--- src/rtl/clk_period_meter.sv ---
// clk_period_meter
//   Measures a slow clock (or tick) that is asynchronous to clk. The slow
//   input is synchronized, its rising edges are detected, and the clk-cycle
//   distance between consecutive rising edges (period) and the number of
//   high cycles inside that period (high_time) are reported with a
//   one-cycle valid pulse. locked shows that two consecutive periods agree
//   within TOL cycles. lost flags that no rising edge arrived for TIMEOUT
//   cycles. lost is sticky until the next rising edge.
//
// Ports
//   clk        in   1      system clock, all logic on posedge
//   rst_n      in   1      asynchronous active-low reset
//   clk_in     in   1      slow clock under measurement (asynchronous)
//   period     out  CNT_W  clk cycles between the last two clk_in rises
//   high_time  out  CNT_W  clk cycles clk_in was high within that period
//   valid      out  1      one-cycle pulse when period/high_time update
//   locked     out  1      consecutive periods agree within TOL
//   lost       out  1      no rising edge for TIMEOUT cycles
//
// Keep TIMEOUT < 2**CNT_W; otherwise the counter saturates first and the
// timeout can never fire.
module clk_period_meter #(
  parameter int CNT_W       = 16,
  parameter int SYNC_STAGES = 2,
  parameter int TIMEOUT     = 32000,
  parameter int TOL         = 2
) (
  input  logic             clk,
  input  logic             rst_n,
  input  logic             clk_in,
  output logic [CNT_W-1:0] period,
  output logic [CNT_W-1:0] high_time,
  output logic             valid,
  output logic             locked,
  output logic             lost
);

  localparam logic [CNT_W-1:0] CNT_MAX = '1;
  localparam logic [CNT_W-1:0] TO_VAL  = CNT_W'(TIMEOUT);
  // A TIMEOUT beyond the counter range is unreachable; compare is disabled.
  localparam bit TO_REACHABLE = (64'(TIMEOUT) < (64'(1) << CNT_W));

  typedef enum logic [1:0] {
    IDLE,
    FIRST,
    TRACK
  } state_t;

  // Saturating increment shared by both counters.
  function automatic logic [CNT_W-1:0] sat_inc(input logic [CNT_W-1:0] v);
    return (v == CNT_MAX) ? v : v + 1'b1;
  endfunction

  // |a - b| <= TOL, evaluated in signed arithmetic one bit wider than CNT_W.
  function automatic logic within_tol(input logic [CNT_W-1:0] a,
                                      input logic [CNT_W-1:0] b);
    logic signed [CNT_W:0] diff;
    diff = $signed({1'b0, a}) - $signed({1'b0, b});
    if (diff < 0) diff = -diff;
    return (diff <= $signed((CNT_W+1)'(TOL)));
  endfunction

  logic [SYNC_STAGES-1:0] sync_q;
  logic                   s;
  logic                   s_d_q;
  logic                   rise;
  logic                   rise_q;
  logic                   s_q;
  logic [CNT_W-1:0]       cnt_q, cnt_d;
  logic [CNT_W-1:0]       hcnt_q, hcnt_d;
  logic                   timeout;
  state_t                 state_q;
  logic [CNT_W-1:0]       period_q;
  logic [CNT_W-1:0]       high_q;
  logic                   valid_q;
  logic                   locked_q;
  logic                   lost_q;

  assign s    = sync_q[SYNC_STAGES-1];
  assign rise = s & ~s_d_q;

  // Synchronizer, edge detect, then one register stage on the edge/level
  // pair so the counters and FSM work from a clean registered event.
  always_ff @(posedge clk or negedge rst_n) begin
    if (!rst_n) begin
      sync_q <= '0;
      s_d_q  <= 1'b0;
      rise_q <= 1'b0;
      s_q    <= 1'b0;
    end else begin
      sync_q <= {sync_q[SYNC_STAGES-2:0], clk_in};
      s_d_q  <= s;
      rise_q <= rise;
      s_q    <= s;
    end
  end

  // cnt restarts at 1 on a rise so it equals the period on the next rise;
  // hcnt restarts at 0 and counts the high cycles following the rise cycle.
  always_comb begin
    cnt_d  = rise_q ? CNT_W'(1) : sat_inc(cnt_q);
    hcnt_d = hcnt_q;
    if (rise_q)   hcnt_d = '0;
    else if (s_q) hcnt_d = sat_inc(hcnt_q);
  end

  always_ff @(posedge clk or negedge rst_n) begin
    if (!rst_n) begin
      cnt_q  <= '0;
      hcnt_q <= '0;
    end else begin
      cnt_q  <= cnt_d;
      hcnt_q <= hcnt_d;
    end
  end

  // A rise on the timeout cycle wins, so timeout is only looked at when
  // rise_q is low.
  assign timeout = TO_REACHABLE && (cnt_q == TO_VAL);

  always_ff @(posedge clk or negedge rst_n) begin
    if (!rst_n) begin
      state_q  <= IDLE;
      period_q <= '0;
      high_q   <= '0;
      valid_q  <= 1'b0;
      locked_q <= 1'b0;
      lost_q   <= 1'b0;
    end else begin
      valid_q <= 1'b0;
      case (state_q)
        IDLE: begin
          // The first rise only starts a measurement and clears lost.
          if (rise_q) begin
            lost_q  <= 1'b0;
            state_q <= FIRST;
          end
        end
        FIRST: begin
          if (rise_q) begin
            period_q <= cnt_q;
            high_q   <= hcnt_q;
            valid_q  <= 1'b1;
            state_q  <= TRACK;
          end else if (timeout) begin
            lost_q   <= 1'b1;
            locked_q <= 1'b0;
            state_q  <= IDLE;
          end
        end
        TRACK: begin
          if (rise_q) begin
            period_q <= cnt_q;
            high_q   <= hcnt_q;
            valid_q  <= 1'b1;
            locked_q <= within_tol(cnt_q, period_q);
          end else if (timeout) begin
            lost_q   <= 1'b1;
            locked_q <= 1'b0;
            state_q  <= IDLE;
          end
        end
        default: state_q <= IDLE;
      endcase
    end
  end

  assign period    = period_q;
  assign high_time = high_q;
  assign valid     = valid_q;
  assign locked    = locked_q;
  assign lost      = lost_q;

endmodule

--- config.mk ---
export PLATFORM = ihp-sg13g2
export DESIGN_NAME = clk_period_meter
export DESIGN_NICKNAME = d
export VERILOG_FILES = /design/src/rtl/clk_period_meter.sv
export SDC_FILE = /design/constraint.sdc
export NUM_CORES = 1
export LEC_CHECK = 0
export ABC_AREA = 1
export BUFFER_PORTS_ARGS = -buffer_cell sg13g2_buf_2
export CORE_MARGIN = 18
export CORE_UTILIZATION = 33
export DETAILED_ROUTE_END_ITERATION = 7
export GPL_TIMING_DRIVEN = 0
export PLACE_DENSITY = 0.5
export SLEW_MARGIN = 20
export SYNTH_ARGS = -nofsm -noshare
export SYNTH_HDL_FRONTEND = slang
export SYNTH_SLANG_ARGS = --single-unit
--- constraint.sdc ---
create_clock -name clk -period 1.75 [get_ports clk]
set_input_delay 0.525 -clock clk [delete_from_list [all_inputs] [get_ports clk]]
set_output_delay 0.525 -clock clk [all_outputs]
set_load 0.02 [all_outputs]
--- ihp-sg13g2_excerpts/config.mk ---
# Some lines of ihp-sg13g2/config.mk
# A value set with ?= is a default, which the design's own settings replace.
export DONT_USE_CELLS += \
sg13g2_lgcp_1 \
sg13g2_sighold \
sg13g2_slgcp_1 \
sg13g2_dfrbp_2
export IO_PLACER_V ?= Metal2
export IO_PLACER_H ?= Metal3
export MIN_ROUTING_LAYER    ?= Metal2
export MAX_ROUTING_LAYER    ?= Metal5
--- ihp-sg13g2_excerpts/tech.lef ---
# Some lines of ihp-sg13g2/lef/sg13g2_tech.lef
LAYER Metal1
  TYPE ROUTING ;
  DIRECTION HORIZONTAL ;
  PITCH 0.42 ;
  WIDTH 0.16 ;
END Metal1
LAYER Metal2
  TYPE ROUTING ;
  DIRECTION VERTICAL ;
  PITCH 0.48 ;
  WIDTH 0.20 ;
END Metal2
LAYER Metal3
  TYPE ROUTING ;
  DIRECTION HORIZONTAL ;
  PITCH 0.42 ;
  WIDTH 0.20 ;
END Metal3
LAYER Metal4
  TYPE ROUTING ;
  DIRECTION VERTICAL ;
  PITCH 0.48 ;
  WIDTH 0.20 ;
END Metal4
LAYER Metal5
  TYPE ROUTING ;
  DIRECTION HORIZONTAL ;
  PITCH 0.42 ;
  WIDTH 0.20 ;
END Metal5
# Some lines of ihp-sg13g2/lef/sg13g2_stdcell.lef
SITE CoreSite
  CLASS CORE ;
  SIZE 0.48 BY 3.78 ;
END CoreSite
--- ihp-sg13g2_excerpts/setRC.tcl ---
# Some lines of ihp-sg13g2/setRC.tcl
# Resistance in kohm and capacitance in pF, per um of wire. Final timing uses extracted values instead.
set_layer_rc -layer Metal2 -resistance 2.53519E-03 -capacitance 1.69121E-04
set_layer_rc -layer Metal3 -resistance 1.54329E-03 -capacitance 1.82832E-04
set_layer_rc -layer Metal4 -resistance 6.31424E-04 -capacitance 1.66454E-04
set_layer_rc -layer Metal5 -resistance 6.84051E-04 -capacitance 8.57431E-05
set_wire_rc -signal -resistance 2.07259E-03 -capacitance 1.73072E-04
set_wire_rc -clock -resistance 2.48603E-03 -capacitance 1.44812E-04
--- ihp-sg13g2_excerpts/cells.lib ---
/* Parts of the Liberty data used for synthesis and timing (excerpt, values as in the source).
   Cells: for some kinds of gate, the type with the most total area after synthesis of run 1. Some
   cells of the worst setup path after synthesis of run 1 are included. Delay tables are given for
   some arcs of that path, cut to the rows and columns near its slews and loads. Everything else is
   left out. */
/* ihp-sg13g2/lib/sg13g2_stdcell_typ_1p20V_25C.lib */
library (sg13g2_stdcell_typ_1p20V_25C) {
  delay_model : table_lookup;
  capacitive_load_unit (1,pf);
  leakage_power_unit : "1pW";
  time_unit : "1ns";
  voltage_unit : "1V";
  input_threshold_pct_fall : 50;
  input_threshold_pct_rise : 50;
  nom_temperature : 25;
  nom_voltage : 1.2;
  output_threshold_pct_fall : 50;
  output_threshold_pct_rise : 50;
  slew_lower_threshold_pct_fall : 20;
  slew_lower_threshold_pct_rise : 20;
  slew_upper_threshold_pct_fall : 80;
  slew_upper_threshold_pct_rise : 80;
  operating_conditions (sg13g2_stdcell_typ_1p20V_25C) {
    process : 1;
    temperature : 25;
    voltage : 1.2;
  }
  lu_table_template (TIMING_DELAY_7x7ds1) {
    variable_1 : input_net_transition;
    variable_2 : total_output_net_capacitance;
  }
  cell (sg13g2_a21oi_2) {
    area : 14.5152;
    pin (Y) {
      direction : "output";
      function : "!((A1*A2)+B1)";
      timing () {
        related_pin : "A1";
        timing_sense : negative_unate;
        timing_type : combinational;
        cell_rise (TIMING_DELAY_7x7ds1) {
          index_1 ("0.0186, 0.0966, 0.174");
          index_2 ("0.001, 0.0468");
          values ( \
            "0.0426892, 0.17852", \
            "0.0672979, 0.210893", \
            "0.0802396, 0.238021" \
          );
        }
      }
    }
    pin (A1) {
      direction : "input";
      capacitance : 0.00581304;
    }
    pin (A2) {
      direction : "input";
      capacitance : 0.00608028;
    }
    pin (B1) {
      direction : "input";
      capacitance : 0.00564011;
    }
  }
  cell (sg13g2_buf_8) {
    area : 23.5872;
    pin (X) {
      direction : "output";
      function : "A";
      timing () {
        related_pin : "A";
        timing_sense : positive_unate;
        timing_type : combinational;
        cell_rise (TIMING_DELAY_7x7ds1) {
          index_1 ("0.0186, 0.0966");
          index_2 ("0.001, 0.1872");
          values ( \
            "0.0558704, 0.128711", \
            "0.0936785, 0.167695" \
          );
        }
      }
    }
    pin (A) {
      direction : "input";
      capacitance : 0.00856578;
    }
  }
  cell (sg13g2_dfrbpq_1) {
    area : 48.9888;
    cell_leakage_power : 510.516;
    pin (Q) {
      direction : "output";
      function : "IQ";
      timing () {
        related_pin : "CLK";
        timing_sense : non_unate;
        timing_type : rising_edge;
        cell_rise (TIMING_DELAY_7x7ds1) {
          index_1 ("0.0186, 0.0966");
          index_2 ("0.0234, 0.039");
          values ( \
            "0.221556, 0.264872", \
            "0.259702, 0.303134" \
          );
        }
      }
    }
    pin (CLK) {
      direction : "input";
      capacitance : 0.00276968;
    }
    pin (D) {
      direction : "input";
      capacitance : 0.00141962;
    }
    pin (RESET_B) {
      direction : "input";
      capacitance : 0.00508666;
    }
    ff (IQ,IQN) {
      clear : "RESET_B'";
      clocked_on : "CLK";
      next_state : "D";
    }
  }
  cell (sg13g2_nand2_1) {
    area : 7.2576;
    cell_leakage_power : 81.2456;
    pin (Y) {
      direction : "output";
      function : "!(A*B)";
      timing () {
        related_pin : "A";
        timing_sense : negative_unate;
        timing_type : combinational;
        cell_fall (TIMING_DELAY_7x7ds1) {
          index_1 ("0.0186, 0.0966");
          index_2 ("0.001, 0.0234, 0.039");
          values ( \
            "0.0301493, 0.124142, 0.187883", \
            "0.0529312, 0.165599, 0.230177" \
          );
        }
      }
    }
    pin (A) {
      direction : "input";
      capacitance : 0.00288593;
    }
    pin (B) {
      direction : "input";
      capacitance : 0.00297812;
    }
  }
  cell (sg13g2_nor2_1) {
    area : 7.2576;
    cell_leakage_power : 82.9235;
    pin (Y) {
      direction : "output";
      function : "!(A+B)";
    }
    pin (A) {
      direction : "input";
      capacitance : 0.00304068;
    }
    pin (B) {
      direction : "input";
      capacitance : 0.00291906;
    }
  }
  cell (sg13g2_nor2_2) {
    area : 10.8864;
    pin (Y) {
      direction : "output";
      function : "!(A+B)";
      timing () {
        related_pin : "B";
        timing_sense : negative_unate;
        timing_type : combinational;
        cell_rise (TIMING_DELAY_7x7ds1) {
          index_1 ("0.0186, 0.0966");
          index_2 ("0.001, 0.0234");
          values ( \
            "0.0310609, 0.0993172", \
            "0.0515849, 0.133242" \
          );
        }
      }
    }
    pin (A) {
      direction : "input";
      capacitance : 0.00580332;
    }
    pin (B) {
      direction : "input";
      capacitance : 0.00560432;
    }
  }
  cell (sg13g2_o21ai_1) {
    area : 9.072;
    pin (Y) {
      direction : "output";
      function : "!((A1+A2)*B1)";
      timing () {
        related_pin : "A1";
        timing_sense : negative_unate;
        timing_type : combinational;
        cell_fall (TIMING_DELAY_7x7ds1) {
          index_1 ("0.0186, 0.0966, 0.174");
          index_2 ("0.001, 0.0234, 0.039");
          values ( \
            "0.0463427, 0.141384, 0.206096", \
            "0.0732122, 0.176555, 0.241735", \
            "0.089886, 0.206298, 0.274053" \
          );
        }
      }
    }
    pin (A1) {
      direction : "input";
      capacitance : 0.00337155;
    }
    pin (A2) {
      direction : "input";
      capacitance : 0.0033406;
    }
    pin (B1) {
      direction : "input";
      capacitance : 0.00320963;
    }
  }
}
# Cells and area after synthesis of run 1, for the excerpt's cell types
[synth_cells_by_type] lib_cell="dfrbpq_1" n=73 total_area_um2=3576.2
[synth_cells_by_type] lib_cell="nor2_1" n=102 total_area_um2=740.3
[synth_cells_by_type] lib_cell="nand2_1" n=97 total_area_um2=704.0
[synth_cells_by_type] lib_cell="o21ai_1" n=17 total_area_um2=154.2
[synth_cells_by_type] lib_cell="nor2_2" n=9 total_area_um2=98.0
[synth_cells_by_type] lib_cell="a21oi_2" n=4 total_area_um2=58.1
[synth_cells_by_type] lib_cell="buf_8" n=2 total_area_um2=47.2
[synth_cells_by_type] lib_cell="types not in the excerpt (18)" n=245 total_area_um2=2097.4
[synth_cells_by_type] lib_cell="all cells" n=549 total_area_um2=7475.3

# Cell delays on the worst setup path before layout of run 1
# No wires, ideal clock.
[synth_launch] kind="reg2reg" launch_clock_arrival_ns=0.0000
[synth_arcs] lib_cell="dfrbpq_1" pins="CLK -> Q" edge_in_out="rise -> rise" input_slew_ns=0.0000 fanout=4 load_pF=0.0290 cell_delay_ns=0.2281
[synth_arcs] lib_cell="inv_1" pins="A -> Y" edge_in_out="rise -> fall" input_slew_ns=0.1257 fanout=2 load_pF=0.0061 cell_delay_ns=0.0636
[synth_arcs] lib_cell="nor2_1" pins="B -> Y" edge_in_out="fall -> rise" input_slew_ns=0.0445 fanout=3 load_pF=0.0095 cell_delay_ns=0.0951
[synth_arcs] lib_cell="o21ai_1" pins="A1 -> Y" edge_in_out="rise -> fall" input_slew_ns=0.0995 fanout=1 load_pF=0.0028 cell_delay_ns=0.0824
[synth_arcs] lib_cell="nand2_1" pins="A -> Y" edge_in_out="fall -> rise" input_slew_ns=0.0454 fanout=1 load_pF=0.0029 cell_delay_ns=0.0361
[synth_arcs] lib_cell="nand2_1" pins="A -> Y" edge_in_out="rise -> fall" input_slew_ns=0.0310 fanout=2 load_pF=0.0059 cell_delay_ns=0.0549
[synth_arcs] lib_cell="nand3_1" pins="A -> Y" edge_in_out="fall -> rise" input_slew_ns=0.0482 fanout=2 load_pF=0.0061 cell_delay_ns=0.0507
[synth_arcs] lib_cell="nand2_1" pins="A -> Y" edge_in_out="rise -> fall" input_slew_ns=0.0487 fanout=2 load_pF=0.0057 cell_delay_ns=0.0601
[synth_arcs] lib_cell="nand3_1" pins="A -> Y" edge_in_out="fall -> rise" input_slew_ns=0.0496 fanout=1 load_pF=0.0029 cell_delay_ns=0.0412
[synth_arcs] lib_cell="nand2_1" pins="A -> Y" edge_in_out="rise -> fall" input_slew_ns=0.0366 fanout=2 load_pF=0.0079 cell_delay_ns=0.0657
[synth_arcs] lib_cell="nand2_1" pins="A -> Y" edge_in_out="fall -> rise" input_slew_ns=0.0599 fanout=1 load_pF=0.0029 cell_delay_ns=0.0403
[synth_arcs] lib_cell="nand2_1" pins="A -> Y" edge_in_out="rise -> fall" input_slew_ns=0.0308 fanout=2 load_pF=0.0079 cell_delay_ns=0.0636
[synth_arcs] lib_cell="[... 2 more ...]"
[synth_arcs] lib_cell="nand2_1" pins="A -> Y" edge_in_out="fall -> rise" input_slew_ns=0.0599 fanout=1 load_pF=0.0057 cell_delay_ns=0.0496
[synth_arcs] lib_cell="nand2_2" pins="A -> Y" edge_in_out="rise -> fall" input_slew_ns=0.0411 fanout=3 load_pF=0.0138 cell_delay_ns=0.0636
[synth_arcs] lib_cell="a21oi_2" pins="A1 -> Y" edge_in_out="fall -> rise" input_slew_ns=0.0580 fanout=3 load_pF=0.0147 cell_delay_ns=0.0970
[synth_arcs] lib_cell="buf_8" pins="A -> X" edge_in_out="rise -> rise" input_slew_ns=0.0932 fanout=10 load_pF=0.0335 cell_delay_ns=0.1049
[synth_arcs] lib_cell="nand2_1" pins="A -> Y" edge_in_out="rise -> fall" input_slew_ns=0.0333 fanout=1 load_pF=0.0028 cell_delay_ns=0.0425
[synth_arcs] lib_cell="nand2_1" pins="A -> Y" edge_in_out="fall -> rise" input_slew_ns=0.0342 fanout=1 load_pF=0.0029 cell_delay_ns=0.0328
[synth_arcs] lib_cell="nand2_1" pins="A -> Y" edge_in_out="rise -> fall" input_slew_ns=0.0324 fanout=1 load_pF=0.0031 cell_delay_ns=0.0432
[synth_arcs] lib_cell="nor2_1" pins="A -> Y" edge_in_out="fall -> rise" input_slew_ns=0.0328 fanout=1 load_pF=0.0029 cell_delay_ns=0.0576
[synth_arcs] lib_cell="nand3_1" pins="A -> Y" edge_in_out="rise -> fall" input_slew_ns=0.0452 fanout=1 load_pF=0.0055 cell_delay_ns=0.0805
[synth_arcs] lib_cell="nor2_2" pins="B -> Y" edge_in_out="fall -> rise" input_slew_ns=0.0733 fanout=1 load_pF=0.0057 cell_delay_ns=0.0617
[synth_arcs] lib_cell="nand2_2" pins="A -> Y" edge_in_out="rise -> fall" input_slew_ns=0.0513 fanout=1 load_pF=0.0059 cell_delay_ns=0.0481
[synth_arcs] lib_cell="a21oi_2" pins="A1 -> Y" edge_in_out="fall -> rise" input_slew_ns=0.0360 fanout=1 load_pF=0.0014 cell_delay_ns=0.0494
[synth_path_end] arrival_ns=1.7166 required_ns=1.6281 setup_slack_ns=-0.0885

==> results of run 1 <==
[cells in the final DEF, fill, tap and decap left out, drive strengths merged, types with 4 or more instances in the layout]
cell type / Yosys / routed
buf: 15 / 204
nor2: 111 / 111
nand2: 105 / 105
inv: 73 / 80
dfrbpq: 73 / 73
a21oi: 51 / 51
nand3: 31 / 31
nor3: 24 / 24
o21ai: 17 / 17
nand2b: 12 / 12
nor2b: 9 / 9
mux2: 5 / 5
nand4: 5 / 5
xnor2: 5 / 5
xor2: 4 / 4
[timing repair]
action | CTS | global route
cloned | 0 | 0
endpoints found under the setup margin | 22 | 30
setup buffers | 87 | 32
pin swaps | 30 | 45
hold buffers | 0 | 0
resized for setup | 47 | 56
[cell families (layout without fill, tap and decap cells)]
group                  after synthesis  after routing
AND/OR/NAND/NOR                    300            300
buffers and inverters               88            284
AO/OA/AOI/OAI                       74             74
flip-flops                          73             73
XOR/XNOR                             9              9
multiplexers                         5              5
[path summary, 6_finish.rpt]
check,from,endpoint,cells after the start
worst min-delay path,sync_q[0],sync_q[1],0
worst max register to register,cnt_q[2],locked,27
worst min register to register,sync_q[0],sync_q[1],0
max in group asynchronous,rst_n,hcnt_q[1],4
worst max-delay path,cnt_q[2],locked,27
min in group asynchronous,rst_n,period[13],2
[state kept, by name (all words and copies together), names as in the netlist]
| name | flops |
|---|---|
| locked | 1 |
| lost | 1 |
| hcnt_q | 16 |
| valid | 1 |
| sync_q | 2 |
| s_q | 1 |
| period | 16 |
| rise_q | 1 |
| state_q | 2 |
| high_time | 16 |
| cnt_q | 16 |
[layout make-up]
cell class,instances,area [um2]
plain buffers,15,142
repair buffers,164,1340
multi-input cells,388,3680
inverters,73,470
clock inverters,7,38.1
fillers,1373,12100
clock buffers,25,807
flip-flops and latches,73,3590
[power breakdown]
group	total [mW]	internal [mW]	switching [mW]
logic	2.15	0.911	1.24
registers	2.91	2.75	0.167
clock network	2.05	1.43	0.619
total	7.12	5.09	2.03
[layer usage]
| layer | up-vias | wire length, um | track usage [%] |
|---|---|---|---|
| Metal1 | 2195 | - | - |
| Metal5 | - | 0 | 0 |
| Metal3 | 70 | 6820 | 10.1 |
| Metal2 | 1812 | 9410 | 17.0 |
| Metal4 | 0 | 383 | 0.180 |
[stage by stage]
| stage | TNS [ps] | area, um2 | instances | utilization, % |
|---|---|---|---|---|
| 3_5_place_dp | -2470 | 8010 | 609 | 36.1 |
| 2_1_floorplan | 0 | 7500 | 549 | - |
| 6_report | -441 | 10100 | 745 | 45.5 |
| 3_3_place_gp | -2240 | 7840 | 586 | 35.4 |
| 4_1_cts | -394 | 9650 | 727 | 43.6 |
| 5_1_grt | -3160 | 10100 | 745 | 45.5 |
==> metrics.cfg, run 1 <==
[global_route]
grt_max_degree = 17
grt_overflow_total = 0
grt_pass1_vias = 4102
grt_usage_pct = 6.63
grt_pass1_wl_um = 26000
antenna_found_initial = 0

[power_and_ir_drop]
p_leak_nw = 808
ir_worst_vdd_uv = 10600
p_total_mw = 7.12
power_density_nw_per_um2 = 707

[route]
drc = 0
wirelength_um = 16600
viasPerCell = 5.47
ant_nets = 0
drtPass1Iterations = 4
first_iter_violations = 200
wl_per_cell_um = 22.3
vias = 4077

[synthesis]
synth_ff_type = dfrbpq_1
synthMostInstantiatedCell = nor2_1
synthTopCellsByArea = dfrbpq_1 48%, nor2_1 9.9%, nand2_1 9.4%
muxShareOfSynthArea_pct = 1.21
syn_avg_cell_area_um2 = 13.6
ys_seq_area_share_pct = 47.8
yosys.area_share.simple_pct = 32.2
ys_top_cells_by_count = 102 x nor2_1, 97 x nand2_1, 73 x dfrbpq_1
syn_inst = 549
synth_comb_area_leader = simple AND/OR/NAND/NOR gates
yosys_warnings = 1
netlist.area_leader.share_pct = 47.8
synth-xor-area-share_pct = 1.75
syn_nets = 552
synth_cell_type_count = 25
synth_compound_area_share_pct = 9.61
synth_seq_cells = 73
synth_top_cell_by_area = dfrbpq_1
synth_area_um2 = 7480

[place]
dp_slack_ps = -521
port_buffers = 37
place.gp.congestion = 0.474
dp_hpwl_um = 11600

[clock_tree]
clkSinkCount = 73
h-tree-depth = 4
cts_made_buffers = 17
clk_latency_ps = 300
clockBufferDepth = 2
cts_tree = done
clk_pin_slew_ps = 30
cts-root-buf = buf_8

[floorplanning]
tap_cells = 0
dieArea_um2 = 34800
ioPinCount = 38
dieWidth_um = 187
initial_core_util_pct = 33.8
die_h_um = 187
core_area_um2 = 22100
num_rows = 39

[sta]
post-route-period-util_pct = 118
slew_viol_final = 0
skew_ps = 7.41
drv_fanout = 1
hold_ws_ps = 198
final_hold_viol_count = 0
layout_min_cycle_time_ps = 2060
setup_violations = 6
max_slew_margin_pct = 88.6
rsz0062_at_grt = true
layout_setup_ws_ps = -315
fmax_mhz = 484
worst_pin_slew_ps = 285

[critical_path]
crit_top_cell = nand2_2
r2r_setup_slack_ps = -310
crit_path_end_kind = flop
cp_top_family = simple AND/OR/NAND/NOR gates
worst-path-max-fanout = 8
setup.worst_path.class = reg2reg
worst_path_max_delay_cell = dfrbpq_2
worst_ep_arrival_time_ps = 2240
slowest_delay_ps = 200
cp.required_ps = 1930
critical_path_buf_inv_count = 4
cp-start-kind = flop

[finish]
drive_gt1_share_pct = 24.8
area_delta_synth_final_pct = 34.7
n_antenna_cell = 0
fin_nets = 735

[job]
max-cap-violations = 0

[status]
status = finished, violations left
violations = max-fanout violations, negative setup slack

[worst_hold_path]
hold_path_class = reg2reg

Note: power is estimated with default switching activity, not from simulation.
==> run 2: changes to the inputs <==
--- a/config.mk
+++ b/config.mk
@@ -8,10 +8,10 @@
 export ABC_AREA = 1
 export BUFFER_PORTS_ARGS = -buffer_cell sg13g2_buf_2
 export CORE_MARGIN = 18
-export CORE_UTILIZATION = 33
+export CORE_UTILIZATION = 54
 export DETAILED_ROUTE_END_ITERATION = 7
 export GPL_TIMING_DRIVEN = 0
-export PLACE_DENSITY = 0.5
+export PLACE_DENSITY = 0.76
 export SLEW_MARGIN = 20
 export SYNTH_ARGS = -nofsm -noshare
 export SYNTH_HDL_FRONTEND = slang
==> metrics.cfg, run 2 (same netlist as run 1, synthesis figures left out) <==
[global_route]
antenna_found_initial = 0  ; unchanged
grt_max_degree = 17  ; unchanged
grt_pass1_wl_um = 24700  ; -5.0%
grt_usage_pct = 9.04  ; +2.4 points
grt_pass1_vias = 3928  ; -4.2%
grt_overflow_total = 0  ; unchanged

[clock_tree]
cts_made_buffers = 17  ; unchanged
clockBufferDepth = 2  ; unchanged
h-tree-depth = 4  ; unchanged
clkSinkCount = 73  ; unchanged
cts-root-buf = buf_4
hold_buffers = 0  ; unchanged
clk_latency_ps = 330  ; +30 ps
clk_pin_slew_ps = 40  ; about the same
cts_tree = done

[worst_hold_path]
hold_path_class = reg2reg
min_to = sync_q[1]
min-delay-start = sync_q[0]
hold_depth = 0  ; unchanged

[critical_path]
r2r_end = locked
cp-start-kind = flop
critical_path_buf_inv_count = 3  ; -1
crit_chain = buf_8, inv_4, nor2_2, nor2_2, nand3_1, nand2_2, nand3_1, nand2_2, nand3_1, nand2_2, nand3_1, nand2_2, nand3_1, nand2_2, xnor2_1, buf_1, nand2_2, nand3_1, nand2_1, nand2_2, nor2_2, nand2_2, a21oi_2
cp.required_ps = 1960  ; +30 ps
r2r_start = cnt_q[3]
crit_path_end_kind = flop
slowest_delay_ps = 180  ; -20 ps
worst_path_max_delay_cell = dfrbpq_1
r2r_setup_slack_ps = -370  ; -50 ps
cp-startpoint = cnt_q[3]
worst_ep_arrival_time_ps = 2330  ; +90 ps
worst-path-max-fanout = 7  ; -1
rr_worst_depth = 23  ; -15%
setup.worst_path.class = reg2reg
cp_top_family = simple AND/OR/NAND/NOR gates
crit_top_cell = nand2_2

[finish]
n_antenna_cell = 0  ; unchanged
drive_gt1_share_pct = 26.5  ; +1.7 points
final_cell_mix = 118 x buf_1, 69 x nor2_1, 65 x inv_1, 65 x nand2_1, 65 x dfrbpq_1
final_core_util_pct = 71.8  ; +26 points
fin_nets = 719  ; -2.2%
final_common_cell = buf_1
area_delta_synth_final_pct = 27.6

[sta]
layout_min_cycle_time_ps = 2120  ; +51.4 ps
skew_ps = 10.4  ; +3.03 ps
post-route-period-util_pct = 121  ; +2.9 points
rsz0062_at_grt = true
slew_viol_final = 0  ; unchanged
setup_violations = 16  ; +10
fmax_mhz = 473  ; -2.4%
layout_setup_ws_ps = -366  ; -51.4 ps
drv_fanout = 1  ; unchanged
max_slew_margin_pct = 88.0  ; -0.62 points
worst_pin_slew_ps = 300  ; +15.6 ps
hold_ws_ps = 196  ; -1.72 ps
final_hold_viol_count = 0  ; unchanged

[floorplanning]
tap_cells = 0  ; unchanged
initial_core_util_pct = 56.3  ; +23 points
die_h_um = 154  ; -18%
dieArea_um2 = 23600  ; -32%
num_rows = 30  ; -23%
dieWidth_um = 154  ; -18%
core_area_um2 = 13300  ; -40%
ioPinCount = 38  ; unchanged

[place]
port_buffers = 37  ; unchanged
place.gp.congestion = 0.473  ; -0.21%
dp_slack_ps = -468  ; +52.3 ps
dp_hpwl_um = 10800  ; -6.5%

[route]
drtPass1Iterations = 5  ; +1
viasPerCell = 5.87  ; +7.2%
wl_per_cell_um = 22.6  ; +1.3%
ant_nets = 0  ; unchanged
vias = 4270  ; +4.7%
first_iter_violations = 285  ; +43%
drc = 0  ; unchanged
wirelength_um = 16400  ; -1.0%

[status]
violations = max-fanout violations, negative setup slack
status = finished, violations left

[power_and_ir_drop]
ir_worst_vdd_uv = 7230  ; -32%
power_density_nw_per_um2 = 659  ; -6.7%
p_leak_nw = 296  ; -63%

[job]
max-cap-violations = 0  ; unchanged

[run 2: cell count changes in the layout (fill, tap and decap cells not counted), moves of 5 or more]
cell | before | now
buf_1 | 140 | 118
buf_2 | 41 | 48
buf_8 | 5 | 20
nand2_2 | 35 | 40
buf_16 | 17 | 0
nand2_1 | 70 | 65
nor2_2 | 48 | 42
nor2_1 | 63 | 69
[run 2: worst max-delay path by stage]
stage,to,cells after the start
2_1_floorplan,locked,21
4_1_cts,locked,23
5_1_grt,locked,23
3_5_place_dp,locked,25
6_report,locked,23
3_3_place_gp,locked,26
[run 2: layout make-up]
| type | count | area [um2] |
|---|---|---|
| clock buffer | 24 | 443 |
| timing repair buffer | 148 | 1190 |
| buffer | 15 | 142 |
| fill | 612 | 3740 |
| multi-input combinational | 388 | 3690 |
| sequential | 73 | 3590 |
| clock inverter | 7 | 38.1 |
| inverter | 73 | 446 |
[run 2: repair_timing]
action	4_1_cts	5_1_grt
gates resized for setup	34	72
pin swaps	20	46
setup endpoints to repair	20	29
setup buffers	58	36
[run 2: metrics by stage]
stage	instances	power (mW)	instance area [um2]	setup TNS, ps
floorplan	549	4.16	7500	0
global placement	586	4.62	7840	-1190
detailed placement	610	4.69	8010	-2060
CTS	698	6.08	9030	-272
global route	728	6.64	9540	-6780
finish	728	6.29	9540	-2870
[run 2: power breakdown]
part,internal [mW],switching (mW)
combinational,0.877,1.26
sequential,2.74,0.172
clock,0.745,0.486
[run 2: metal layers]
metal | GRT usage (%) | vias up | wire length [um] | share of wire, %
Metal1 | - | 2154 | - | -
Metal2 | 25.2 | 1916 | 9170 | 56
Metal3 | 12.5 | 196 | 6190 | 38
Metal4 | 0.117 | 4 | 1060 | 6.5
Metal5 | 0 | - | 24 | 0.15
